File: src/rtl/score_read_sequencer.sv
// score_read_sequencer: fetches the diag/up/left neighbour scores of cell (i,j)
// from score RAM and strobes them into the score-RAM output manager.
//
// Ports:
//   clk, rst (sync, active-low)
//   start, i, j                -> cell request, sampled only when idle
//   busy, done, err            -> status toward the cell controller
//   ram_re, ram_addr           -> score-RAM read port
//   en_read, count, signal     -> output-manager strobes
//   cell_cnt (SRS_CELL_CNT_EN) -> saturating count of completed cells
//
// Optional feature macro: SRS_CELL_CNT_EN adds the cell_cnt port/counter.
module score_read_sequencer #(
  parameter int N      = 128,
  parameter int IDX_W  = 8,
  parameter int ADDR_W = 15,
  parameter int RD_LAT = 1
) (
  input  logic              clk,
  input  logic              rst,
  input  logic              start,
  input  logic [IDX_W-1:0]  i,
  input  logic [IDX_W-1:0]  j,
  output logic              busy,
  output logic              done,
  output logic              err,
  output logic              ram_re,
  output logic [ADDR_W-1:0] ram_addr,
  output logic              en_read,
  output logic [1:0]        count,
  output logic              signal
`ifdef SRS_CELL_CNT_EN
  ,
  output logic [15:0]       cell_cnt
`endif
);

  typedef enum logic [2:0] {
    S_IDLE,
    S_ISSUE,
    S_DRAIN,
    S_PRESENT,
    S_DONE,
    S_ERR
  } state_t;

  state_t              state_q;
  logic [IDX_W-1:0]    i_q;
  logic [IDX_W-1:0]    j_q;
  logic [1:0]          tag_q;
  logic                busy_q;
  logic                done_q;
  logic                err_q;
  logic                ram_re_q;
  logic [ADDR_W-1:0]   addr_q;
  logic                signal_q;
  logic [1:0]          count_q;
  logic [RD_LAT-1:0]   pv_q;
  logic [2*RD_LAT-1:0] pt_q;
`ifdef SRS_CELL_CNT_EN
  logic [15:0]         cnt_q;
`endif

  // Stage 0 is the read being issued this cycle; stage RD_LAT is the
  // read whose data the RAM presents this cycle.
  logic [RD_LAT:0]     pv_d;
  logic [2*RD_LAT+1:0] pt_d;
  logic                last_v;
  logic [1:0]          last_t;
  logic                bad_ij;

  assign pv_d   = {pv_q, ram_re_q};
  assign pt_d   = {pt_q, tag_q};
  assign last_v = pv_d[RD_LAT];
  assign last_t = pt_d[2*RD_LAT +: 2];

  assign bad_ij = (i == '0) || (j == '0) ||
                  (32'(i) > 32'(N)) || (32'(j) > 32'(N));

  // sel 0=diag (i-1,j-1), 1=up (i-1,j), 2=left (i,j-1)
  function automatic logic [ADDR_W-1:0] addr_of(
    input logic [IDX_W-1:0] ri,
    input logic [IDX_W-1:0] cj,
    input logic [1:0]       sel
  );
    logic [31:0] r;
    logic [31:0] c;
    r = (sel == 2'd2) ? 32'(ri) : 32'(ri) - 32'd1;
    c = (sel == 2'd1) ? 32'(cj) : 32'(cj) - 32'd1;
    return ADDR_W'(r * 32'(N + 1) + c);
  endfunction

  always_ff @(posedge clk) begin
    if (!rst) begin
      pv_q    <= '0;
      pt_q    <= '0;
      count_q <= '0;
    end else begin
      pv_q <= pv_d[RD_LAT-1:0];
      pt_q <= pt_d[2*RD_LAT-1:0];
      // count follows the tag entering the last stage, holds otherwise
      if (pv_d[RD_LAT-1])
        count_q <= pt_d[2*(RD_LAT-1) +: 2];
    end
  end

  always_ff @(posedge clk) begin
    if (!rst) begin
      state_q  <= S_IDLE;
      i_q      <= '0;
      j_q      <= '0;
      tag_q    <= '0;
      busy_q   <= 1'b0;
      done_q   <= 1'b0;
      err_q    <= 1'b0;
      ram_re_q <= 1'b0;
      addr_q   <= '0;
      signal_q <= 1'b0;
`ifdef SRS_CELL_CNT_EN
      cnt_q    <= '0;
`endif
    end else begin
      unique case (state_q)
        S_IDLE: begin
          if (start) begin
            busy_q <= 1'b1;
            if (bad_ij) begin
              state_q <= S_ERR;
              err_q   <= 1'b1;
            end else begin
              state_q  <= S_ISSUE;
              i_q      <= i;
              j_q      <= j;
              tag_q    <= 2'd0;
              ram_re_q <= 1'b1;
              addr_q   <= addr_of(i, j, 2'd0);
            end
          end
        end
        S_ISSUE: begin
          if (tag_q == 2'd2) begin
            state_q  <= S_DRAIN;
            ram_re_q <= 1'b0;
            addr_q   <= '0;
          end else begin
            tag_q  <= tag_q + 2'd1;
            addr_q <= addr_of(i_q, j_q, tag_q + 2'd1);
          end
        end
        S_DRAIN: begin
          // left-neighbour data lands this cycle: buffer complete next
          if (last_v && last_t == 2'd2) begin
            state_q  <= S_PRESENT;
            signal_q <= 1'b1;
          end
        end
        S_PRESENT: begin
          state_q  <= S_DONE;
          signal_q <= 1'b0;
          done_q   <= 1'b1;
`ifdef SRS_CELL_CNT_EN
          if (cnt_q != 16'hFFFF)
            cnt_q <= cnt_q + 16'd1;
`endif
        end
        S_DONE: begin
          state_q <= S_IDLE;
          done_q  <= 1'b0;
          busy_q  <= 1'b0;
        end
        S_ERR: begin
          state_q <= S_IDLE;
          err_q   <= 1'b0;
          busy_q  <= 1'b0;
        end
        default: begin
          state_q <= S_IDLE;
        end
      endcase
    end
  end

  assign busy     = busy_q;
  assign done     = done_q;
  assign err      = err_q;
  assign ram_re   = ram_re_q;
  assign ram_addr = addr_q;
  assign en_read  = last_v;
  assign count    = count_q;
  assign signal   = signal_q;
`ifdef SRS_CELL_CNT_EN
  assign cell_cnt = cnt_q;
`endif

endmodule
File: config.mk
export PLATFORM = asap7
export DESIGN_NAME = score_read_sequencer
export DESIGN_NICKNAME = d
export VERILOG_FILES = /design/src/rtl/score_read_sequencer.sv
export SDC_FILE = /design/constraint.sdc
export NUM_CORES = 1
export LEC_CHECK = 0
export ABC_AREA = 1
export BUFFER_PORTS_ARGS = -buffer_cell BUFx4_ASAP7_75t_R
export CORE_MARGIN = 1
export CORE_UTILIZATION = 50
export CORNER = TC
export DETAILED_ROUTE_END_ITERATION = 8
export PLACE_DENSITY = 0.7
export SLEW_MARGIN = 0
export SYNTH_ARGS = -nofsm -noshare
export SYNTH_HDL_FRONTEND = slang
export SYNTH_SLANG_ARGS = --single-unit
File: constraint.sdc
# times in ps, capacitances in fF
create_clock -name clk -period 710 [get_ports clk]
set_input_delay 142 -clock clk [delete_from_list [all_inputs] [get_ports clk]]
set_output_delay 142 -clock clk [all_outputs]
set_load 2 [all_outputs]
==> results of run 1 <==
-- cells by family after synthesis --
family | Yosys count | synth area share, %
AO/OA/AOI/OAI | 190 | 28.3
XOR/XNOR | 64 | 14.0
adder cells (fa/ha/maj) | 8 | 2.21
buffers and inverters | 125 | 8.34
flip-flops | 46 | 18.2
AND/OR/NAND/NOR | 201 | 28.9
-- final cells by class --
type,instances,area [sq um]
Inverter,112,5.13
Timing Repair Buffer,44,4.45
Clock buffer,6,0.714
Clock inverter,2,0.190
Multi-Input combinational cell,463,54.2
Tap cell,88,2.57
Sequential cell,46,13.4
Fill cell,793,63.0
-- worst min path at each step --
stage	from	endpoint	slack [ps]	cells after the start
after global placement	ram_addr[7]	ram_addr[7]	62	1
after CTS	ram_re	en_read	62	1
after global routing	ram_re	en_read	64	1
final	i_q[2]	i_q[2]	62	1
after floorplan	ram_re	en_read	59	1
after detailed placement	ram_re	en_read	63	1
-- per-layer routing --
| layer | wire length [um] | vias up | track usage, % |
|---|---|---|---|
| M1 | - | 2078 | - |
| M2 | 558 | 2731 | 20.8 |
| M3 | 669 | 159 | 18.3 |
| M4 | 98 | 11 | 2.05 |
| M5 | 11 | 0 | 1.13 |
| M6 | 0 | 0 | 0 |
| M7 | 0 | - | 0 |
-- registers in the layout, indices dropped and copies added (netlist names) --
register / count
ram_addr: 15
i_q: 8
j_q: 8
state_q: 3
count: 2
last_t: 2
tag_q: 2
busy: 1
done: 1
en_read: 1
err: 1
ram_re: 1
signal: 1
-- cell usage in the layout, fill, tap and decap left out, types with 2 or more instances in the layout --
cell / count
AOI21x1: 51
BUFx3: 3
AND3x1: 15
OA21x2: 48
XOR2x1: 5
AOI221x1: 2
NOR3x2: 3
NAND3x2: 6
OR2x2: 5
AO32x1: 5
INVx1: 102
OR3x1: 6
NAND2x1: 58
BUFx4: 46
AO21x1: 30
INVx3: 2
FAx1: 8
AO22x1: 2
NOR2x1: 51
NOR2x2: 8
XNOR2x2: 13
DFFHQNx1: 46
OA211x2: 9
NOR3x1: 2
NAND3x1: 9
AND2x2: 27
XOR2x2: 45
OAI21x1: 41
INVx2: 7
NAND2x2: 8
-- stage by stage --
stage                     total power [mW]  worst slack (ps)  util [%]
after floorplan                      0.819               140         -
after global placement               0.899               116      55.5
after detailed placement             0.907               107      55.5
after CTS                            0.953               108      56.1
after global routing                 0.990              85.2      56.1
final                                0.946               110      56.1
-- report_power, final --
part | internal [mW] | switching, mW | leakage (nW) | total (mW)
Sequential | 0.114 | 0.0165 | 10.3 | 0.131
Combinational | 0.339 | 0.427 | 56.4 | 0.766
Clock | 0.0203 | 0.0281 | 1.13 | 0.0484
==> results_dict.tcl, run 1 <==
set metrics [dict create \
    post-cts-setup-buffers 0 \
    wl_per_cell_um 1.76 \
    overflow 0 \
    die_y_um 14.1 \
    synth.net_count 661 \
    worst_pin_slew_ps 151 \
    cp_max_fo 4 \
    min_path_type "flop to flop" \
    hold_buffers 0 \
    synthFlopType "DFFHQNx1" \
    grt_pass1_wl_um 2250 \
    period_share_pct 84.5 \
    fp.coreArea_sq_um 144 \
    cp_data_required_time_ps 756 \
    crit_cells 17 \
    crit_path_end "ram_addr[13]" \
    setup-tns-final_ps 0 \
    path_cells "INVx4 -> NAND2x2 -> NAND2x2 -> NOR3x2 -> NAND2x2 -> NOR2x1 -> OAI21x1 -> FAx1 -> FAx1 -> INVx1 -> NAND2x1 -> AO21x1 -> OAI21x1 -> AOI21x1 -> AOI21x1 -> OAI21x1 -> AOI21x1" \
    dp_cells 753 \
    crit_buf_inv 2 \
    worstSetupPathType "flop to flop" \
    rsz0062_at_grt "false" \
    power_density_mw_per_mm2 11700 \
    boundaryPins 42 \
    drt-initial-drc-count 84 \
    clkTransAtPathRegs_ps 29 \
    clock_skew_ps 4.47 \
    async_reset_ff_share_pct 0 \
    cts_tree "built" \
    drc 0 \
    cts_made_buffers 5 \
    cts_buffer_depth 2 \
    stdcell_count 761 \
    rr_worst_depth 17 \
    max_stage_delay_ps 100 \
    r2r_start "tag_q[0]" \
    nets 699 \
    syn_to_final_growth_pct 9.35 \
    ys_top_cells_by_area "DFFHQNx1 (18%), XOR2x2 (9.8%), AOI21x1 (8.1%), NAND2x1 (6.9%), OA21x2 (6.6%)" \
    antenna_left 0 \
    ctsRootBufferMaster "BUFx4" \
    timing.rr.end "ram_addr[13]" \
    place.gp.congestion 0.574 \
    antenna_cells 0 \
    syn-cell-area_sq_um 73.8 \
    dr.pass1.iters 3 \
    regToRegSetupSlack_ps 110 \
    startpoint "tag_q[0]" \
    netlist_top_cells_count "INVx1 (102), NAND2x1 (58), AOI21x1 (51), NOR2x1 (51), OA21x2 (48)" \
    cp-start-kind "flop" \
    die-width_um 14.1 \
    cts.sink_count 46 \
    synth_cells 634 \
    relSlewSlack_pct 52.9 \
    placed_area_sq_um 79.8 \
    cp_slowest_cell "FAx1" \
    grtUsageTotal_pct 8.77 \
    routed-via-count 4979 \
    status "finished clean" \
    design_area_sq_um 80.7 \
    drive_gt1_share_pct 35.2 \
    critPathArrivalTime_ps 646 \
    synth-seq-cells 46 \
    end_kind "flop" \
    whs_ps 62.1 \
    syn_area_per_cell_sq_um 0.116 \
    die_area_sq_um 200 \
    h-tree-depth 2 \
    ys_seq_area_share_pct 18.2 \
    clock.fmax_ghz 1.67 \
    start_util_pct 51.3 \
    fin_crit_ps 600 \
    synth_top_area_share_pct 18.2 \
    grt_max_degree 33 \
    grt_pass1_vias 4802 \
    cp_top_family "adder cells" \
    p_leak_nw 67.8 \
    yosys_warnings 1 \
    maxCapViolations 0 \
    post-dp-hpwl_um 1170 \
    ir_drop_v 0.00371 \
    cts.repair.resized 0 \
    yosysTopAreaCell "DFFHQNx1" \
    avgViaCountPerCell 6.54 \
    synth.most_common_cell "INVx1" \
    wirelength_um 1340 \
    finalMaxSlewViolations 0 \
    synth_cell_types 38 \
    rows 44 \
    setup_viol 0 \
    finalHoldViolCount 0 \
    portBuffers 41 \
    clock_latency_ps 60 \
]
Note: power is estimated with default switching activity, not from simulation.
==> run 2: changes to the inputs <==
- ABC_AREA: 1 -> 0
- PLACE_DENSITY: 0.7 -> 0.73
- clock period: 710 -> 549 ps (I/O delays scaled with it)
==> run 2 against run 1 <==
The flow now finishes with violations (setup timing). Sequential power is essentially flat. Clock power grew 26%. Final cell count grew 18%. Via count grew 31%. Flip-flop and latch count is the same. Register-to-register slack lost 150 ps. Hold slack lost 3.8 ps. Critical endpoint is now ram_addr[11]. First-iteration DRC count grew 110%. Sequential share of layout area shrank 2.6 points. Critical path type unchanged. Final area grew 19%. Setup slack lost 150 ps. Non-clock buffer count grew 148.
==> results_dict.tcl, run 2 <==
set metrics [dict create \
    synth-adder-area-share_pct 3.13 \
    synth.most_common_cell "XNOR2x2" \
    p_leak_nw 92.8 \
    ys_seq_area_share_pct 17.4 \
    setup-tns-final_ps -159 \
    cts_tree "built" \
    synthFlopType "DFFHQNx1" \
    period_share_pct 107 \
    ff_latch_area_sq_um 13.4 \
    place.gp.congestion 0.583 \
    synth-seq-cells 46 \
    die-width_um 14.4 \
    cp_slowest_cell "DFFHQNx1" \
    nets 831 \
    internal_power_mw 0.504 \
    multiInputGateArea_sq_um 58.3 \
    rsz0062_at_grt "true" \
    drive_gt1_share_pct 51.3 \
    avgViaCountPerCell 7.29 \
    final_common_cell "BUFx3" \
    critPathArrivalTime_ps 641 \
    clock_latency_ps 59 \
    crit_path_frequent_cell "XNOR2x2" \
    setup_viol 8 \
    clock_skew_ps 4.29 \
    cp-start-kind "flop" \
    async_reset_ff_share_pct 0 \
    violations "setup timing" \
    pwr-share-comb_pct 76.9 \
    die_area_sq_um 208 \
    dr.pass1.iters 4 \
    status "finished with violations" \
    wirelength_um 1770 \
    fp.coreArea_sq_um 150 \
    drc 0 \
    start_util_pct 51.4 \
    layout_common_cells "BUFx3 (144), XNOR2x2 (57), INVx1 (55)" \
    yosys.area_share.xor_xnor_pct 16.0 \
    synth-simple-area-share_pct 27.0 \
    path_cells "NAND2x2 -> AND3x1 -> XNOR2x2 -> AND2x4 -> XNOR2x2 -> XNOR2x2 -> XNOR2x2 -> FAx1 -> INVx1 -> FAx1 -> FAx1 -> AO21x2 -> OA211x2 -> OA21x2 -> AO32x1 -> OA31x2" \
    grt_pass1_wl_um 2850 \
    p_seq_share_pct 15.9 \
    synth_cells 646 \
    syn-cell-area_sq_um 77.2 \
    relSlewSlack_pct 65.2 \
    power.switching_mw 0.337 \
    max_stage_delay_ps 74 \
    synth_cell_types 40 \
    antenna_left 0 \
    finalMaxSlewViolations 0 \
    cp_max_fo 4 \
    worst_pin_slew_ps 111 \
    overflow 0 \
    placed_area_sq_um 93.0 \
    clkPwrFrac_pct 7.2 \
    synth_compound_area_share_pct 28.9 \
    boundaryPins 42 \
    cp_data_required_time_ps 605 \
    switching_share_pct 40.1 \
    grt_max_degree 47 \
    cts_made_buffers 5 \
    grt_pass1_vias 5981 \
    ir_drop_v 0.00298 \
    grtUsageTotal_pct 10.4 \
    synth_comb_area_leader "compound AO/OA/AOI/OAI gates" \
    regToRegSetupSlack_ps -36 \
    cts.sink_count 46 \
    power_density_mw_per_mm2 8800 \
    min_path_type "flop to flop" \
    largest_reg_flops 15 \
    syn_area_per_cell_sq_um 0.120 \
    finalHoldViolCount 0 \
    ctsRootBufferMaster "BUFx4" \
    yosys_warnings 1 \
    fill_cells 756 \
    fin_crit_ps 585 \
    synth_top_area_share_pct 17.4 \
    ys_top_cells_by_area "DFFHQNx1 (17%), XNOR2x2 (12%), AO21x1 (6.1%), OA211x2 (6.0%), NAND2x1 (5.5%)" \
    design_area_sq_um 95.6 \
    antenna_cells 0 \
    drt-initial-drc-count 174 \
    synth.net_count 673 \
    clock.fmax_ghz 1.71 \
    wl_per_cell_um 1.97 \
    portBuffers 41 \
    finalWorstSetupSlack_ps -36.1 \
    die_y_um 14.4 \
    clkTransAtPathRegs_ps 27 \
    syn_to_final_growth_pct 23.8 \
    end_kind "flop" \
    rows 45 \
    netlist_top_cells_count "XNOR2x2 (57), INVx1 (56), AO21x1 (54), NAND2x1 (49), DFFHQNx1 (46)" \
    cts_buffer_depth 2 \
    yosysTopAreaCell "DFFHQNx1" \
    h-tree-depth 2 \
    maxCapViolations 0 \
    post-dp-hpwl_um 1480 \
    routed-via-count 6526 \
    worstSetupPathType "flop to flop" \
]
## run 2: cell count changes after synthesis, sizes merged, moves of 25 or more
cell	before	now
AOI21	51	9
NOR2	59	29
OA211	9	40
XOR2	50	20
BUF	13	41
INV	112	58
XNOR2	14	57
AO21	30	56
OAI21	41	16
OR3	7	32
## run 2: stage by stage
step	util (%)	total power [mW]	cells	setup WS [ps]	hold slack [ps]
finish	63.6	0.842	895	-36.1	58.3
global route	63.6	0.871	895	-52.6	63.6
CTS	63.6	0.838	895	-34.0	58.9
detailed placement	61.9	0.756	871	-46.7	59.2
global placement	61.9	0.746	871	-35.0	58.8
floorplan	-	0.617	646	-64.9	56.1
## run 2: area by class of cell
type	count	share of cell area (%)
clock buffer	7	0.824
clock inverter	1	0.107
inverter	58	2.70
multi-input combinational	501	61.0
sequential	46	14.0
tap	90	2.75
timing repair buffer	192	18.6
## run 2: what timing repair did
action	CTS	global route
pin swaps	24	13
hold endpoints to repair	0	0
setup endpoints to repair	8	8
hold buffers	0	0
setup buffers	16	0
resized for setup	5	2
## run 2: final timing paths
kind / to / cells after the start / from
worst max-delay path: ram_addr[11] / 16 / tag_q[1]
worst min-delay path: ram_addr[0] / 1 / ram_addr[0]
worst max register to register: ram_addr[11] / 16 / tag_q[1]
worst min register to register: ram_addr[0] / 1 / ram_addr[0]
## run 2: logic make-up (layout without fill, tap and decap cells)
group / Yosys count / after routing
AND/OR/NAND/NOR: 220 / 220
AO/OA/AOI/OAI: 190 / 190
buffers and inverters: 99 / 258
XOR/XNOR: 77 / 77
flip-flops: 46 / 46
adder cells (fa/ha/maj): 14 / 14
## run 2: routing by layer
layer  up-vias  wire length, um  track usage, %  part of all wire, %
M3         396              928            22.9                   53
M2        3537              650            23.8                   37
M1        2573                -               -                    -
M6           0                0               0                    0
M7           -                0               0                    0
M4          20              174            2.02                  9.8
M5           0               13           0.864                 0.74
## run 2: worst max-delay path: cells and delay by family (launching register included)
kind,cells,cell delay (ps)
AOI/OAI and AO/OA,5,163
xor gates and xnor gates,4,135
adders and majority gates,3,110
buffers and inverters,1,20
DFF,1,74
and+or+nand+nor,3,80
## run 2: power by group through the flow
stage,combinational (mW),clock (mW),sequential (mW)
after floorplan,0.483,0,0.134
after global placement,0.608,0,0.138
after detailed placement,0.618,0,0.138
after CTS,0.644,0.0607,0.133
after global routing,0.672,0.0640,0.135
final,0.647,0.0610,0.133
==> run 3: changes to the inputs <==
- PLACE_DENSITY: 0.73 -> 0.7
- clock period: 549 -> 680 ps (I/O delays scaled with it)
==> run 3 against run 2 <==
The run now ends clean. Combinational power is 33% lower. Count of clock-buffer cells in the layout stayed put. Hold slack better by 0.30 ps. Final area is 14% lower. Via count is 11% lower. Final cell count is 16% lower. Largest power group unchanged.
==> results_dict.tcl, run 3 (same netlist as run 2, synthesis figures left out) <==
set metrics [dict create \
    overflow 0 \
    die_area_sq_um 208 \
    grt_max_degree 47 \
    min_path_type "flop to flop" \
    grt_pass1_vias 5303 \
    p_leak_nw 71.3 \
    cts.sink_count 46 \
    end_kind "flop" \
    clkTransAtPathRegs_ps 29 \
    grt.busiest_layer "M2" \
    h-tree-depth 2 \
    cp_slowest_cell "DFFHQNx1" \
    maxCapViolations 0 \
    max_stage_delay_ps 92 \
    post-cts-setup-buffers 0 \
    worstSetupPathType "flop to flop" \
    rows 45 \
    path_cells "INVx2 -> OA211x2 -> XNOR2x2 -> AND2x2 -> XNOR2x2 -> XNOR2x2 -> XNOR2x2 -> FAx1 -> INVx1 -> FAx1 -> FAx1 -> AO21x1 -> OA211x2 -> OA21x2 -> AO32x1 -> OA31x2" \
    cp_data_required_time_ps 736 \
    hold_buffers 0 \
    routed-via-count 5784 \
    wirelength_um 1610 \
    place.gp.congestion 0.572 \
    cts_tree "built" \
    clock.fmax_ghz 1.52 \
    setup_viol 0 \
    use_m3_pct 19.1 \
    clock_latency_ps 60 \
    fp.coreArea_sq_um 150 \
    avgViaCountPerCell 7.65 \
    cp_top_family "compound AO/OA/AOI/OAI gates" \
    cts_buffer_depth 2 \
    drive_gt1_share_pct 40.4 \
    status "finished clean" \
    die-width_um 14.4 \
    grt_use_m4_pct 1.98 \
    m2_usage_pct 23.2 \
    critPathArrivalTime_ps 713 \
    grtUsageTotal_pct 9.43 \
    start_util_pct 51.4 \
    antenna_left 0 \
    antenna_cells 0 \
    period_share_pct 96.6 \
    grt_pass1_wl_um 2600 \
    die_y_um 14.4 \
    finalHoldViolCount 0 \
    final_common_cell "XNOR2x2" \
    portBuffers 41 \
    fin_crit_ps 657 \
    finalPower_mw 0.594 \
    post-dp-hpwl_um 1340 \
    clock_skew_ps 4.83 \
    finalMaxSlewViolations 0 \
    nets 692 \
    drc 0 \
    setup-tns-final_ps 0 \
    drt-initial-drc-count 189 \
    layout_common_cells "XNOR2x2 (57), INVx1 (56), AO21x1 (54)" \
    dr.pass1.iters 4 \
    cts.repair.resized 0 \
    cts_made_buffers 5 \
    crit_path_frequent_cell "XNOR2x2" \
    crit_buf_inv 2 \
    boundaryPins 42 \
    relSlewSlack_pct 63.5 \
    worst_pin_slew_ps 117 \
    power_density_mw_per_mm2 7190 \
    ir_drop_v 0.00203 \
    cp_max_fo 8 \
    ctsRootBufferMaster "BUFx4" \
    fill_cells 828 \
    largest_reg_flops 15 \
    cp-start-kind "flop" \
    rsz0062_at_grt "false" \
    syn_to_final_growth_pct 6.98 \
    wl_per_cell_um 2.13 \
]
==> run 3: changes by cell type in the layout (fill, tap and decap cells not counted), sizes merged <==
cell	delta
BUF	-139
==> run 3: path summary, 6_finish.rpt <==
check,to,start,cells after the start,slack [ps]
max,ram_addr[11],tag_q[1],16,23
min,ram_addr[0],ram_addr[0],1,59
max reg2reg,ram_addr[11],tag_q[1],16,23
min reg2reg,ram_addr[0],ram_addr[0],1,59
==> run 3: cell type report <==
| cell class | count | area (sq um) | area share (%) |
|---|---|---|---|
| clock buffer | 7 | 0.787 | 0.953 |
| clock inverter | 1 | 0.102 | 0.124 |
| inverter | 58 | 2.57 | 3.11 |
| multi-input combinational | 501 | 57.9 | 70.1 |
| sequential | 46 | 13.4 | 16.2 |
| tap | 90 | 2.62 | 3.18 |
| timing repair buffer | 53 | 5.23 | 6.33 |
==> run 3: metal layers <==
layer / vias to the layer above / wire (um)
M7: - / 0
M4: 17 / 150
M6: 0 / 0
M1: 2294 / -
M3: 328 / 789
M5: 0 / 18
M2: 3145 / 649
==> run 3: power by group <==
part | leakage, nW | switching, mW | internal (mW) | total (mW)
sequential | 10.3 | 0.0107 | 0.0992 | 0.110
combinational | 59.9 | 0.215 | 0.220 | 0.435
clock | 1.10 | 0.0276 | 0.0219 | 0.0496
total | 71.3 | 0.253 | 0.341 | 0.594
==> run 3: worst register-to-register path, stage by stage (launching register included) <==
cell and delay [ps]:
DFFHQNx1 92, INVx2 24, OA211x2 47, XNOR2x2 40
AND2x2 25, XNOR2x2 36, XNOR2x2 31, XNOR2x2 39
FAx1 23, INVx1 17, FAx1 51, FAx1 57
AO21x1 45, OA211x2 35, OA21x2 31, AO32x1 34
OA31x2 25
==> run 3: through the flow <==
| stage | hold slack (ps) | std cells | util [%] | cell area (sq um) | worst slack, ps |
|---|---|---|---|---|---|
| final | 58.6 | 756 | 55.0 | 82.6 | 22.9 |
| after CTS | 58.6 | 756 | 55.0 | 82.6 | 25.3 |
| after global routing | 61.5 | 756 | 55.0 | 82.6 | 8.60 |
| after detailed placement | 58.9 | 748 | 54.4 | 81.8 | 28.9 |
| after global placement | 59.2 | 748 | 54.4 | 81.8 | 35.0 |
| after floorplan | 56.1 | 646 | - | 77.2 | 47.2 |
